### config.mk
export PLATFORM = ihp-sg13g2
export DESIGN_NAME = btn_cond
export DESIGN_NICKNAME = d
export VERILOG_FILES = /design/src/rtl/btn_cond.sv
export SDC_FILE = /design/constraint.sdc
export NUM_CORES = 1
export LEC_CHECK = 0
export BUFFER_PORTS_ARGS = -buffer_cell sg13g2_buf_2
export CORE_MARGIN = 24
export CORE_UTILIZATION = 40
export CTS_BUF_LIST = sg13g2_buf_8 sg13g2_buf_16
export CTS_CLUSTER_DIAMETER = 200
export DETAILED_ROUTE_END_ITERATION = 8
export PLACE_DENSITY = 0.56
export SYNTH_ARGS = -nofsm -noshare
export SYNTH_HDL_FRONTEND = slang
export SYNTH_SLANG_ARGS = --single-unit
### constraint.sdc
create_clock -name clk -period 1.4 [get_ports clk]
set_clock_uncertainty 0.1 [all_clocks]
set_input_delay 0.07 -clock clk [delete_from_list [all_inputs] [get_ports clk]]
set_output_delay 0.07 -clock clk [all_outputs]
set_load 0.01 [all_outputs]
### src/rtl/btn_cond.sv
// Push-button conditioner: 2-flop synchronizer, debounce FSM, registered level/press/release.
// Define BTN_COND_REPEAT_EN to add auto-repeat press pulses while the button is held.
module btn_cond #(
  parameter int DEBOUNCE_CYCLES = 1000000,
  parameter int REPEAT_DELAY    = 50000000,
  parameter int REPEAT_PERIOD   = 10000000
) (
  input  logic clk,
  input  logic rst_n,
  input  logic btn_raw,
  output logic btn_level,
  output logic btn_press,
  output logic btn_release
);

  localparam int CNT_W = $clog2(DEBOUNCE_CYCLES);
  localparam logic [CNT_W-1:0] CNT_MAX = CNT_W'(DEBOUNCE_CYCLES - 1);

  localparam logic [1:0] ST_RELEASED     = 2'd0;
  localparam logic [1:0] ST_PRESS_PEND   = 2'd1;
  localparam logic [1:0] ST_HELD         = 2'd2;
  localparam logic [1:0] ST_RELEASE_PEND = 2'd3;

  logic             sync1_q, sync2_q;
  logic [1:0]       state_q, state_d;
  logic [CNT_W-1:0] cnt_q, cnt_d;
  logic             level_q, level_d;
  logic             press_q, release_q;
  logic             press_fsm, release_d;
  logic             rpt_fire;

  // NOTE: sequential state uses non-blocking assignments so every flop samples pre-edge values.
  always_ff @(posedge clk or negedge rst_n) begin
    if (!rst_n) begin
      sync1_q <= 1'b0;
      sync2_q <= 1'b0;
    end else begin
      sync1_q <= btn_raw;
      sync2_q <= sync1_q;
    end
  end

  // NOTE: every combinational output gets a default first, so no path can infer a latch.
  always_comb begin
    state_d   = state_q;
    cnt_d     = cnt_q;
    press_fsm = 1'b0;
    release_d = 1'b0;
    case (state_q)
      ST_RELEASED: begin
        if (sync2_q) begin
          state_d = ST_PRESS_PEND;
          cnt_d   = '0;
        end
      end
      ST_PRESS_PEND: begin
        if (!sync2_q) begin
          state_d = ST_RELEASED;
          cnt_d   = '0;
        end else if (cnt_q == CNT_MAX) begin
          state_d   = ST_HELD;
          cnt_d     = '0;
          press_fsm = 1'b1;
        end else begin
          cnt_d = cnt_q + 1'b1;
        end
      end
      ST_HELD: begin
        if (!sync2_q) begin
          state_d = ST_RELEASE_PEND;
          cnt_d   = '0;
        end
      end
      ST_RELEASE_PEND: begin
        if (sync2_q) begin
          state_d = ST_HELD;
          cnt_d   = '0;
        end else if (cnt_q == CNT_MAX) begin
          state_d   = ST_RELEASED;
          cnt_d     = '0;
          release_d = 1'b1;
        end else begin
          cnt_d = cnt_q + 1'b1;
        end
      end
      default: begin
        state_d = ST_RELEASED;
        cnt_d   = '0;
      end
    endcase
    level_d = (state_d == ST_HELD) || (state_d == ST_RELEASE_PEND);
  end

`ifdef BTN_COND_REPEAT_EN
  localparam logic [31:0] RPT_FIRST = 32'(REPEAT_DELAY - 1);
  localparam logic [31:0] RPT_STEP  = 32'(REPEAT_PERIOD);

  // rtgt_q holds the rcnt value at which the next repeat fires; avoids a modulo.
  logic [31:0] rcnt_q, rcnt_d, rtgt_q, rtgt_d;

  always_comb begin
    rcnt_d   = rcnt_q;
    rtgt_d   = rtgt_q;
    rpt_fire = 1'b0;
    if (state_q == ST_PRESS_PEND && state_d == ST_HELD) begin
      rcnt_d = '0;
      rtgt_d = RPT_FIRST;
    end else if (state_q == ST_HELD) begin
      if (rcnt_q != '1) rcnt_d = rcnt_q + 32'd1;
      if (sync2_q && rcnt_q == rtgt_q && rcnt_q != '1) begin
        rpt_fire = 1'b1;
        rtgt_d   = (rtgt_q > (32'hFFFF_FFFF - RPT_STEP)) ? '1 : rtgt_q + RPT_STEP;
      end
    end
  end

  always_ff @(posedge clk or negedge rst_n) begin
    if (!rst_n) begin
      rcnt_q <= '0;
      rtgt_q <= RPT_FIRST;
    end else begin
      rcnt_q <= rcnt_d;
      rtgt_q <= rtgt_d;
    end
  end
`else
  assign rpt_fire = 1'b0;
`endif

  always_ff @(posedge clk or negedge rst_n) begin
    if (!rst_n) begin
      state_q   <= ST_RELEASED;
      cnt_q     <= '0;
      level_q   <= 1'b0;
      press_q   <= 1'b0;
      release_q <= 1'b0;
    end else begin
      state_q   <= state_d;
      cnt_q     <= cnt_d;
      level_q   <= level_d;
      press_q   <= press_fsm | rpt_fire;
      release_q <= release_d;
    end
  end

  assign btn_level   = level_q;
  assign btn_press   = press_q;
  assign btn_release = release_q;

endmodule

### ihp-sg13g2_excerpts/config.mk
# Excerpt of ihp-sg13g2/config.mk
# A value set with ?= is a default, which the design's own settings replace.
export DONT_USE_CELLS += \
sg13g2_lgcp_1 \
sg13g2_sighold \
sg13g2_slgcp_1 \
sg13g2_dfrbp_2
export IO_PLACER_V ?= Metal2
export IO_PLACER_H ?= Metal3
export CORE_MARGIN ?= 17.5
export PLACE_DENSITY ?= 0.65
export MIN_ROUTING_LAYER    ?= Metal2
export MAX_ROUTING_LAYER    ?= Metal5
### ihp-sg13g2_excerpts/tech.lef
# Excerpt of ihp-sg13g2/lef/sg13g2_tech.lef
LAYER Metal2
  TYPE ROUTING ;
  DIRECTION VERTICAL ;
  PITCH 0.48 ;
  WIDTH 0.20 ;
END Metal2
LAYER Metal3
  TYPE ROUTING ;
  DIRECTION HORIZONTAL ;
  PITCH 0.42 ;
  WIDTH 0.20 ;
END Metal3
LAYER Metal4
  TYPE ROUTING ;
  DIRECTION VERTICAL ;
  PITCH 0.48 ;
  WIDTH 0.20 ;
END Metal4
LAYER Metal5
  TYPE ROUTING ;
  DIRECTION HORIZONTAL ;
  PITCH 0.42 ;
  WIDTH 0.20 ;
END Metal5
# Excerpt of ihp-sg13g2/lef/sg13g2_stdcell.lef
SITE CoreSite
  CLASS CORE ;
  SIZE 0.48 BY 3.78 ;
END CoreSite
### ihp-sg13g2_excerpts/setRC.tcl
# Excerpt of ihp-sg13g2/setRC.tcl
# Resistance in kohm and capacitance in pF, per um of wire. Final timing uses extracted values instead.
set_layer_rc -layer Metal2 -resistance 2.53519E-03 -capacitance 1.69121E-04
set_layer_rc -layer Metal3 -resistance 1.54329E-03 -capacitance 1.82832E-04
set_layer_rc -layer Metal4 -resistance 6.31424E-04 -capacitance 1.66454E-04
set_layer_rc -layer Metal5 -resistance 6.84051E-04 -capacitance 8.57431E-05
set_wire_rc -signal -resistance 2.07259E-03 -capacitance 1.73072E-04
set_wire_rc -clock -resistance 2.48603E-03 -capacitance 1.44812E-04
### ihp-sg13g2_excerpts/cells.lib
/* An excerpt, not the whole library; the values are those that the flow read. It holds, for a
   selection of cell families, the type with the most total area after synthesis of the first run.
   Some cells of the worst setup path after synthesis of the first run are included. Some of that
   path's arcs have their delay table, in full. Other cells, attributes and tables are omitted. */
/* ihp-sg13g2/lib/sg13g2_stdcell_typ_1p20V_25C.lib */
library (sg13g2_stdcell_typ_1p20V_25C) {
  delay_model : table_lookup;
  capacitive_load_unit (1,pf);
  leakage_power_unit : "1pW";
  time_unit : "1ns";
  voltage_unit : "1V";
  nom_temperature : 25;
  nom_voltage : 1.2;
  operating_conditions (sg13g2_stdcell_typ_1p20V_25C) {
    process : 1;
    temperature : 25;
    voltage : 1.2;
  }
  lu_table_template (TIMING_DELAY_7x7ds1) {
    variable_1 : input_net_transition;
    variable_2 : total_output_net_capacitance;
  }
  cell (sg13g2_dfrbpq_1) {
    area : 48.9888;
    cell_leakage_power : 510.516;
    pin (Q) {
      direction : "output";
      function : "IQ";
      timing () {
        related_pin : "CLK";
        timing_sense : non_unate;
        timing_type : rising_edge;
        cell_rise (TIMING_DELAY_7x7ds1) {
          index_1 ("0.0186, 0.0966, 0.174, 0.3294, 0.6408, 1.263, 2.5074");
          index_2 ("0.001, 0.0234, 0.039, 0.0648, 0.108, 0.18, 0.3");
          values ( \
            "0.156312, 0.221556, 0.264872, 0.336742, 0.456284, 0.655461, 0.98727", \
            "0.193883, 0.259702, 0.303134, 0.374646, 0.494267, 0.693571, 1.02603", \
            "0.219552, 0.28525, 0.328671, 0.400172, 0.519756, 0.718981, 1.05283", \
            "0.258003, 0.323679, 0.367198, 0.438686, 0.558207, 0.75734, 1.0894", \
            "0.313349, 0.378983, 0.422406, 0.494019, 0.613563, 0.812697, 1.14462", \
            "0.389671, 0.455303, 0.498808, 0.570266, 0.689911, 0.889149, 1.22102", \
            "0.492522, 0.55849, 0.601935, 0.673454, 0.793027, 0.992345, 1.32417" \
          );
        }
      }
    }
    pin (CLK) {
      direction : "input";
      capacitance : 0.00276968;
    }
    pin (D) {
      direction : "input";
      capacitance : 0.00141962;
    }
    pin (RESET_B) {
      direction : "input";
      capacitance : 0.00508666;
    }
    ff (IQ,IQN) {
      clear : "RESET_B'";
      clocked_on : "CLK";
      next_state : "D";
    }
  }
  cell (sg13g2_nand3_1) {
    area : 9.072;
    cell_leakage_power : 87.1848;
    pin (Y) {
      direction : "output";
      function : "!(A*B*C)";
    }
    pin (A) {
      direction : "input";
      capacitance : 0.00287977;
    }
    pin (B) {
      direction : "input";
      capacitance : 0.00300949;
    }
    pin (C) {
      direction : "input";
      capacitance : 0.00297917;
    }
  }
  cell (sg13g2_nand4_1) {
    area : 10.8864;
    pin (Y) {
      direction : "output";
      function : "!(A*B*C*D)";
      timing () {
        related_pin : "C";
        timing_sense : negative_unate;
        timing_type : combinational;
        cell_fall (TIMING_DELAY_7x7ds1) {
          index_1 ("0.0186, 0.0966, 0.174, 0.3294, 0.6408, 1.263, 2.5074");
          index_2 ("0.001, 0.0234, 0.039, 0.0648, 0.108, 0.18, 0.3");
          values ( \
            "0.0791897, 0.257114, 0.379621, 0.581898, 0.920276, 1.48483, 2.42468", \
            "0.10484, 0.287102, 0.410026, 0.612881, 0.951772, 1.51633, 2.45636", \
            "0.122763, 0.31317, 0.436788, 0.639716, 0.978718, 1.5433, 2.48382", \
            "0.149237, 0.359991, 0.487556, 0.692292, 1.03187, 1.59691, 2.53813", \
            "0.184844, 0.43981, 0.57861, 0.793643, 1.13878, 1.70466, 2.64554", \
            "0.231357, 0.56474, 0.728882, 0.968928, 1.3381, 1.91894, 2.86522", \
            "0.305536, 0.750595, 0.96008, 1.24848, 1.67121, 2.30329, 3.28792" \
          );
        }
      }
    }
    pin (A) {
      direction : "input";
      capacitance : 0.00287103;
    }
    pin (B) {
      direction : "input";
      capacitance : 0.00301034;
    }
    pin (C) {
      direction : "input";
      capacitance : 0.00302907;
    }
    pin (D) {
      direction : "input";
      capacitance : 0.00299934;
    }
  }
  cell (sg13g2_nor3_1) {
    area : 9.072;
    cell_leakage_power : 95.0841;
    pin (Y) {
      direction : "output";
      function : "!(A+B+C)";
    }
    pin (A) {
      direction : "input";
      capacitance : 0.00301098;
    }
    pin (B) {
      direction : "input";
      capacitance : 0.00302226;
    }
    pin (C) {
      direction : "input";
      capacitance : 0.00289876;
    }
  }
  cell (sg13g2_nor4_2) {
    area : 21.7728;
    pin (Y) {
      direction : "output";
      function : "!(A+B+C+D)";
      timing () {
        related_pin : "A";
        timing_sense : negative_unate;
        timing_type : combinational;
        cell_rise (TIMING_DELAY_7x7ds1) {
          index_1 ("0.0186, 0.0966, 0.174, 0.3294, 0.6408, 1.263, 2.5074");
          index_2 ("0.001, 0.0468, 0.078, 0.1296, 0.216, 0.36, 0.6");
          values ( \
            "0.111204, 0.386114, 0.570494, 0.875226, 1.38517, 2.23498, 3.65122", \
            "0.13666, 0.41212, 0.597162, 0.9026, 1.41326, 2.26325, 3.67965", \
            "0.153314, 0.431654, 0.616906, 0.92241, 1.43355, 2.28362, 3.69974", \
            "0.175937, 0.465974, 0.651832, 0.95763, 1.47227, 2.31937, 3.73643", \
            "0.202236, 0.523651, 0.715443, 1.02435, 1.53574, 2.3867, 3.80406", \
            "0.226634, 0.61119, 0.819002, 1.14323, 1.66535, 2.51877, 3.93516", \
            "0.251214, 0.738489, 0.981652, 1.3404, 1.89618, 2.77534, 4.20275" \
          );
        }
      }
    }
    pin (A) {
      direction : "input";
      capacitance : 0.00575888;
    }
    pin (B) {
      direction : "input";
      capacitance : 0.00571716;
    }
    pin (C) {
      direction : "input";
      capacitance : 0.00567206;
    }
    pin (D) {
      direction : "input";
      capacitance : 0.00553397;
    }
  }
  cell (sg13g2_o21ai_1) {
    area : 9.072;
    cell_leakage_power : 126.64;
    pin (Y) {
      direction : "output";
      function : "!((A1+A2)*B1)";
    }
    pin (A1) {
      direction : "input";
      capacitance : 0.00337155;
    }
    pin (A2) {
      direction : "input";
      capacitance : 0.0033406;
    }
    pin (B1) {
      direction : "input";
      capacitance : 0.00320963;
    }
  }
}
The excerpt's cells in the synthesized netlist of the first run
- instances and area (library cell ; count ; area (um^2)):
    dfrbpq_1 ; 26 ; 1273.7
    o21ai_1 ; 23 ; 208.7
    nand3_1 ; 19 ; 172.4
    nand4_1 ; 10 ; 108.9
    nor3_1 ; 9 ; 81.6
    nor4_2 ; 1 ; 21.8
    types not in the excerpt (16) ; 66 ; 585.9
    total ; 154 ; 2453.0

Cell delays on the worst setup path before layout of the first run
No wires, ideal clock.
- kind: register -> register
- launch clock arrival: 0.0000 ns
- arc by arc (library cell ; arc ; edge in and out ; slew at the input (ns) ; fanout ; output load (pF) ; cell delay (ns) ; arrival at the output (ns)):
    dfrbpq_1 ; CLK -> Q ; rise -> rise ; 0.0000 ; 6 ; 0.0173 ; 0.1946 ; 0.1946
    nand4_1 ; C -> Y ; rise -> fall ; 0.0796 ; 4 ; 0.0177 ; 0.2344 ; 0.4290
    nor4_2 ; A -> Y ; fall -> rise ; 0.2269 ; 5 ; 0.0155 ; 0.2502 ; 0.6792
    nand3_1 ; C -> Y ; rise -> fall ; 0.1981 ; 1 ; 0.0050 ; 0.1313 ; 0.8106
    xor2_1 ; B -> X ; fall -> fall ; 0.0804 ; 1 ; 0.0032 ; 0.1116 ; 0.9222
    o21ai_1 ; A2 -> Y ; fall -> rise ; 0.0505 ; 1 ; 0.0014 ; 0.0734 ; 0.9957
- data arrival time: 0.9957 ns
- required time: 1.1726 ns
- path slack: 0.1769 ns

==> out/qor.csv, run 1 <==
metric,value,unit
dpl.hpwl,3110,µm
fmax,0.770,GHz
core_area,5910,µm²
maxSlewViolCount,0,
pin_count,6,
wl_metal2,2120,µm
pre_cts_slack,0.0935,ns
min_period,1.30,ns
place_congestion,0.477,
layout_commonest_cell,dfrbpq_1,
start_kind,register,
route.metal4.wl,154,µm
first_global_vias,1203,
tns,0,ns
row_count,20,
timing.rr.start,cnt_q[14],
clock-sinks,26,
ff_latch_area,1270,µm²
synth.avg_cell_area,15.9,µm²
min_period_over_period,92.7,%
firstDrtPassIters,4,
power_frac_comb,3.1,%
die_x,126,µm
wl_metal3,1940,µm
num_tap_cells,0,
finalSetupViolCount,0,
rsz0062_at_grt,false,
worstSetupEndpointType,register,
outcome,"complete, no violations",
diodes,0,
grt_start_max_net_pins,9,
grt_overflow_total,0,
nFillCells,362,
cts.path.max_buffers,2,
synthCells,154,
ys_warn_count,1,
start_util,41.5,%
die-area,16000,µm²
setup_ws,0.102,ns
utilization,46.5,%
cts_inserted_buffers,5,
cap_violations,0,
dr.first_iter.drc_count,89,
switchingPower,0.000216,W
cts_tree,built,
worstMarginPinSlew,0.262,ns
wl,4210,µm
vias,1251,
required,1.33,ns
fin_nets,185,
synth_area,2450,µm²
viasPerCell,6.87,
cts-htree-levels,2,
final_cell_mix,"dfrbpq_1 (26), o21ai_1 (23), buf_1 (20)",
slew_headroom,89.5,%
ant_nets,0,
clock_latency,0.14,ns
crit_path_max_fanout,6,
ys_ff_latch,26,
final_layout_size_suffix_gt1_share,7.14,%
power.leakage,206,nW
holdCritPathClass,in2async,
gr-usage-all-layers,3.77,%
drv_fanout,0,
crit_path_start,cnt_q[14],
synthDistinctLibCells,22,
clk_pin_slew,0.03,ns
antenna_found_initial,0,
wl_per_cell,23.1,µm
die_h,126,µm
worst_ep_arrival_time,1.22,ns
portBuffers,5,
syn_nets,157,
peakVddDrop,3560,µV
cts_root_buf,buf_8,
hold_violations,0,
power_frac_clock,29.6,%
synth_seq_area_share,51.9,%
seq_power_share,67.3,%
swShare,14.3,%
grt_pass1_wl,6800,µm
power.internal,0.00129,W
crit_type,reg2reg,
drc,0,
area_growth,12.2,%
p_per_area,549,nW/µm²
multi_input_area,1090,µm²
-- worst paths after layout --
| check | end | slack (ns) | cells past startpoint |
|---|---|---|---|
| max in group asynchronous | cnt_q[6] | 0.86 | 2 |
| max reg2reg | state_q[1] | 0.10 | 5 |
| min in group clk | sync2_q | 0.09 | 0 |
| min | cnt_q[13] | 0.04 | 1 |
| max | state_q[1] | 0.10 | 5 |
| min reg2reg | sync2_q | 0.09 | 0 |
-- sequential cells by signal, indices dropped and copies added, names as in the netlist --
| register | flops |
|---|---|
| btn_press | 1 |
| state_q | 2 |
| sync1_q | 1 |
| cnt_q | 20 |
| sync2_q | 1 |
| btn_release | 1 |
-- synthesized netlist by cell type --
cell      instances  area share [%]
nor2b_1           1            0.37
nand3_1          19             7.0
and3_1            2             1.0
or4_1             1            0.59
nor3_1            9             3.3
buf_2             1            0.37
nor4_1            4             1.8
o21ai_1          23             8.5
nor2_2            1            0.44
xor2_1            2             1.2
nor4_2            1            0.89
and2_1            4             1.5
mux2_1            1            0.74
inv_1             9             2.0
a21o_1            5             2.6
dfrbpq_1         26              52
a21oi_1           7             2.6
nand4_1          10             4.4
nand2_1          14             4.1
buf_1             5             1.5
nor2_1            6             1.8
a22oi_1           3             1.3
-- power groups by stage --
stage               combinational, W  clock (W)  sequential, W
floorplan                  0.0000235          0        0.00103
global placement           0.0000453          0        0.00103
detailed placement         0.0000463          0        0.00103
CTS                        0.0000484   0.000458        0.00102
global route               0.0000532   0.000489        0.00102
finish                     0.0000475   0.000446        0.00102
-- logic make-up after synthesis --
group	count (synthesis)	synth area share, %
simple gates	72	27.3
compound gates	38	15.0
flops	26	51.9
buf+inv	15	3.85
xor+xnor	2	1.18
mux	1	0.740
-- worst max-delay path, cell delays in order, from the launching register on --
cell and delay [ns]:
dfrbpq_1 0.25, nor2b_1 0.16, nand3_1 0.11, nor3_1 0.10, nand4_1 0.27, mux2_1 0.19
-- per-layer routing --
metal	track usage (%)	up-vias	part of all wire (%)
Metal1	-	636	-
Metal2	9.09	590	50
Metal3	6.29	25	46
Metal4	0	0	3.7
Metal5	0	-	0
-- per-stage QoR --
stage / instance area, µm² / hold slack (ns) / power, W / cells
global placement: 2590 / 0.0610 / 0.00107 / 172
detailed placement: 2590 / 0.0616 / 0.00107 / 172
global route: 2750 / 0.0367 / 0.00156 / 182
CTS: 2740 / 0.0379 / 0.00152 / 180
finish: 2750 / 0.0376 / 0.00151 / 182
floorplan: 2450 / 0.00223 / 0.00105 / 154
-- area by class of cell --
| class | instances | area share (%) |
|---|---|---|
| flip-flops and latches | 26 | 46.3 |
| multi-input cells | 113 | 39.4 |
| repair buffers | 27 | 7.84 |
| clock buffers | 5 | 4.28 |
| inverters | 9 | 1.78 |
| clock inverters | 2 | 0.396 |
-- what timing repair did --
action | in CTS | in global routing
setup endpoints to repair | 0 | 3
setup buffers | 0 | 2
hold endpoints to repair | 1 | 0
gates resized for setup | 0 | 0
hold buffers | 1 | 0
Power figures use the tool's default switching activity.
==> inputs of run 2 (changes only) <==
- CTS_BUF_LIST: sg13g2_buf_8 sg13g2_buf_16 -> not set
==> run 2 against run 1 <==
Via count is 0.88% higher. Clock power is 34% lower. Cell count increased by 1.1%. Sequential cell count stayed put. Combinational power up 4.8%. Cell area shrank 0.46%. Die area unchanged. Routed wire length increased by 0.31%. First-iteration DRC count is 36% lower. Worst setup slack worse by 0.0052 ns. Highest routed layer unchanged.
==> out/qor.csv, run 2 (synthesized netlist as in run 1, its figures left out) <==
metric,value,unit,change
outcome,"complete, no violations",,unchanged
required,1.37,ns,was 1.33 ns
cts-htree-levels,2,,unchanged
rrSetupSlack,0.1,ns,was 0.10 ns
clk_pin_slew,0.05,ns,was 0.03 ns
die_h,126,µm,unchanged
final_cell_mix,"dfrbpq_1 (26), o21ai_1 (23), buf_1 (20)",,unchanged
p_per_area,495,nW/µm²,was 549 nW/µm²
pin_count,6,,unchanged
cts_tree,built,,unchanged
clock-sinks,26,,unchanged
endpoint,cnt_q[18],,was state_q[1]
start_util,41.5,%,unchanged
cts_inserted_buffers,5,,unchanged
crit_path_start,cnt_q[7],,was cnt_q[14]
p_total,0.00136,W,was 0.00151 W
multi_input_area,1090,µm²,about the same
rsz0062_at_grt,false,,unchanged
ant_nets,0,,unchanged
viasPerCell,6.86,,was 6.87
timing.rr.start,cnt_q[7],,was cnt_q[14]
first_global_vias,1203,,unchanged
worstSetupEndpointType,register,,unchanged
tns,0,ns,unchanged
diodes,0,,unchanged
die-area,16000,µm²,unchanged
largest_registers,"cnt_q: 20 flops, state_q: 2 flops",,unchanged
die_x,126,µm,unchanged
num_tap_cells,0,,unchanged
maxSlewViolCount,0,,unchanged
largest_register_ffs,20,,unchanged
firstDrtPassIters,4,,unchanged
dpl.hpwl,3110,µm,unchanged
portBuffers,5,,unchanged
wl_per_cell,23.0,µm,was 23.1 µm
fin_nets,187,,was 185
crit_path_max_fanout,5,,was 6
min_period,1.30,ns,about the same
reg2reg_depth,5,,unchanged
min_period_over_period,93.1,%,was 92.7%
finalSetupViolCount,0,,unchanged
holdCritPathClass,reg2reg,,was in2async
wl,4220,µm,was 4210 µm
grt_overflow_total,0,,unchanged
area_growth,11.7,%,was 12.2%
layout_commonest_cell,dfrbpq_1,,unchanged
hold_violations,0,,unchanged
gr-usage-all-layers,3.75,%,was 3.77%
row_count,20,,unchanged
drc,0,,unchanged
ff_latch_area,1270,µm²,unchanged
dr.first_iter.drc_count,57,,was 89
r2r_end,cnt_q[18],,was state_q[1]
worstMarginPinSlew,0.254,ns,was 0.262 ns
antenna_found_initial,0,,unchanged
grt_start_max_net_pins,9,,unchanged
cts.path.max_buffers,2,,unchanged
clock_latency,0.19,ns,was 0.14 ns
power.leakage,207,nW,was 206 nW
grt_pass1_wl,6800,µm,unchanged
nFillCells,359,,was 362
fmax,0.767,GHz,was 0.770 GHz
cap_violations,0,,unchanged
slew_headroom,89.9,%,was 89.5%
drv_fanout,0,,unchanged
vias,1262,,was 1251
placedInstanceArea,2590,µm²,unchanged
peakVddDrop,3730,µV,was 3560 µV
crit_type,reg2reg,,unchanged
start_kind,register,,unchanged
worst_ep_arrival_time,1.27,ns,was 1.22 ns
cts_root_buf,buf_4,,was buf_8
core_area,5910,µm²,unchanged
final_cell_area,2740,µm²,was 2750 µm²
final_layout_size_suffix_gt1_share,8.15,%,was 7.14%
place_congestion,0.477,,unchanged
regMostFlops,cnt_q,,unchanged
==> run 2: power breakdown <==
part,internal [W],switching (W),total [W]
combinational,0.0000166,0.0000331,0.0000498
sequential,0.00101,0.00000536,0.00101
clock,0.000136,0.000158,0.000294
==> run 2: worst min path at each step <==
stage / startpoint / to / slack, ns / cells past startpoint
floorplan: btn_raw / sync1_q / 0.002 / 0
global placement: btn_raw / sync1_q / 0.06 / 1
detailed placement: btn_raw / sync1_q / 0.06 / 1
CTS: sync1_q / sync2_q / 0.1 / 0
global route: sync1_q / sync2_q / 0.11 / 0
finish: sync1_q / sync2_q / 0.1 / 0
==> run 2: worst max-delay path, stage by stage (launching register included) <==
cell,delay (ns)
dfrbpq_1,0.24
nand4_1,0.23
nor4_2,0.26
nand3_1,0.15
xor2_1,0.12
o21ai_1,0.08
==> run 2: final cells by class <==
type	instances	area share, %
inverter	9	1.79
clock buffer	5	2.65
timing repair buffer	29	9.01
multi-input combinational	113	39.7
clock inverter	2	0.397
sequential	26	46.5
==> run 2: metrics by stage <==
stage | setup WS, ns | instances | hold WS (ns) | util, %
2_1_floorplan | 0.177 | 154 | 0.00223 | -
3_3_place_gp | 0.121 | 172 | 0.0610 | 43.8
3_5_place_dp | 0.0935 | 172 | 0.0616 | 43.8
4_1_cts | 0.0700 | 181 | 0.0978 | 45.8
5_1_grt | 0.00760 | 184 | 0.109 | 46.3
6_report | 0.0966 | 184 | 0.0982 | 46.3
==> run 2: timing repair <==
action / CTS / global route
hold buffers: 2 / 0
hold endpoints to repair: 3 / 0
gates resized for setup: 0 / 1
setup buffers: 0 / 3
endpoints found under the setup margin: 0 / 3
==> run 2: routing by layer <==
| metal | vias up | wire length, µm | global-route usage, % |
|---|---|---|---|
| Metal5 | - | 0 | 0 |
| Metal4 | 0 | 74 | 0 |
| Metal3 | 21 | 1940 | 6.23 |
| Metal2 | 601 | 2210 | 9.09 |
| Metal1 | 640 | - | - |
==> inputs of run 3 (changes only) <==
- MAX_ROUTING_LAYER: not set -> Metal4
==> run 3 against run 2 <==
Via count is 0.71% lower. Maximum frequency shrank 0.53%. Power decreased by 0.11%. Register-to-register slack hardly changed. Global-route usage is 1.5 points higher. Sequential share of layout area is the same. Critical endpoint unchanged. Highest routed layer unchanged.
==> out/qor.csv, run 3 (synthesized netlist as in run 1, its figures left out) <==
metric,value,unit,change
grt_overflow_total,0,,unchanged
placedInstanceArea,2590,µm²,unchanged
fmax,0.763,GHz,was 0.767 GHz
dr.first_iter.drc_count,54,,was 57
maxSlewViolCount,0,,unchanged
cts_tree,built,,unchanged
antenna_found_initial,0,,unchanged
clk_pin_slew,0.05,ns,about the same
worst_ep_arrival_time,1.28,ns,was 1.27 ns
diodes,0,,unchanged
gr-usage-all-layers,5.22,%,was 3.75%
setup_ws,0.0897,ns,was 0.0966 ns
cp_slowest_cell,nor4_2,,unchanged
min_period_over_period,93.6,%,was 93.1%
row_count,20,,unchanged
vias,1253,,was 1262
largest_registers,"cnt_q: 20 flops, state_q: 2 flops",,unchanged
die_x,126,µm,unchanged
core_area,5910,µm²,unchanged
cap_violations,0,,unchanged
num_tap_cells,0,,unchanged
holdCritPathClass,reg2reg,,unchanged
regMostFlops,cnt_q,,unchanged
p_total,0.00135,W,was 0.00136 W
slew_headroom,90.1,%,was 89.9%
p_per_area,494,nW/µm²,was 495 nW/µm²
drc,0,,unchanged
crit_type,reg2reg,,unchanged
pin_count,6,,unchanged
finalSetupViolCount,0,,unchanged
fin_nets,187,,unchanged
power.leakage,207,nW,unchanged
cpPeakStageDelay,0.26,ns,about the same
cts.path.max_buffers,2,,unchanged
grt_start_max_net_pins,9,,unchanged
crit_path_max_fanout,5,,unchanged
largest_register_ffs,20,,unchanged
worstPathCellList,nand4_1 > nor4_2 > nand3_1 > xor2_1 > o21ai_1,,unchanged
critPathTopFamily,simple AND/OR/NAND/NOR gates,,unchanged
drv_fanout,0,,unchanged
start_kind,register,,unchanged
peakVddDrop,3720,µV,was 3730 µV
die-area,16000,µm²,unchanged
first_global_vias,1213,,was 1203
viasPerCell,6.81,,was 6.86
worstMarginPinSlew,0.249,ns,was 0.254 ns
place_congestion,0.585,,was 0.477
grt_pass1_wl,6820,µm,was 6800 µm
cts_root_buf,buf_4,,unchanged
wl_per_cell,22.8,µm,was 23.0 µm
outcome,"complete, no violations",,unchanged
pre_cts_slack,0.0935,ns,unchanged
cts-htree-levels,2,,unchanged
utilization,46.3,%,unchanged
clock_latency,0.19,ns,about the same
critPathBufInv,0,,unchanged
dpl.hpwl,3110,µm,unchanged
final_layout_size_suffix_gt1_share,8.15,%,unchanged
hold_violations,0,,unchanged
ant_nets,0,,unchanged
final_cell_area,2740,µm²,unchanged
area_growth,11.7,%,unchanged
tns,0,ns,unchanged
clock-sinks,26,,unchanged
required,1.37,ns,about the same
min_period,1.31,ns,was 1.30 ns
final_cell_mix,"dfrbpq_1 (26), o21ai_1 (23), buf_1 (20)",,unchanged
start_util,41.5,%,unchanged
layout_commonest_cell,dfrbpq_1,,unchanged
portBuffers,5,,unchanged
cts_inserted_buffers,5,,unchanged
die_h,126,µm,unchanged
worstSetupEndpointType,register,,unchanged
wl,4200,µm,was 4220 µm
rrSetupSlack,0.09,ns,was 0.1 ns
firstDrtPassIters,4,,unchanged
rsz0062_at_grt,false,,unchanged
[run 3: cell counts in the layout (fill, tap and decap cells not counted)]
Identical to the previous run, type by type.
[run 3: worst register-to-register path, stage delays in order, from the launching register on]
cell,delay (ns)
dfrbpq_1,0.24
nand4_1,0.23
nor4_2,0.26
nand3_1,0.15
xor2_1,0.12
o21ai_1,0.08
[run 3: final cells by class]
type	instances	area (µm²)
clock buffers	5	72.6
clock inverters	2	10.9
fillers	359	3180
inverters	9	49.0
multi-input cells	113	1090
flip-flops and latches	26	1270
repair buffers	29	247
[run 3: routing by layer]
layer / routed length, µm / vias up / track usage (%)
Metal5: 0 / - / -
Metal4: 160 / 0 / 0
Metal3: 1920 / 31 / 6.23
Metal2: 2110 / 582 / 9.12
Metal1: - / 640 / -
[run 3: repair_timing]
| action | CTS | global route |
|---|---|---|
| resized for setup | 0 | 1 |
| setup endpoints to repair | 0 | 3 |
| hold buffers | 2 | 0 |
| endpoints found under the hold margin | 3 | 0 |
| setup buffers | 0 | 3 |
[run 3: path summary, 6_finish.rpt]
check | start | to | cells after the start
min in group asynchronous | rst_n | cnt_q[13] | 2
hold / removal | sync1_q | sync2_q | 0
hold reg to reg | sync1_q | sync2_q | 0
setup / recovery | cnt_q[7] | cnt_q[18] | 5
max in group asynchronous | rst_n | cnt_q[2] | 3
setup reg to reg | cnt_q[7] | cnt_q[18] | 5
[run 3: metrics by stage]
| step | std cells | hold WS [ns] |
|---|---|---|
| 2_1_floorplan | 154 | 0.00223 |
| 3_3_place_gp | 172 | 0.0610 |
| 3_5_place_dp | 172 | 0.0616 |
| 4_1_cts | 181 | 0.0978 |
| 5_1_grt | 184 | 0.109 |
| 6_report | 184 | 0.0978 |
[run 3: power breakdown]
part	internal (W)	switching (W)	total, W
Clock	0.000136	0.000157	0.000294
Combinational	0.0000166	0.0000324	0.0000490
Sequential	0.00101	0.00000530	0.00101
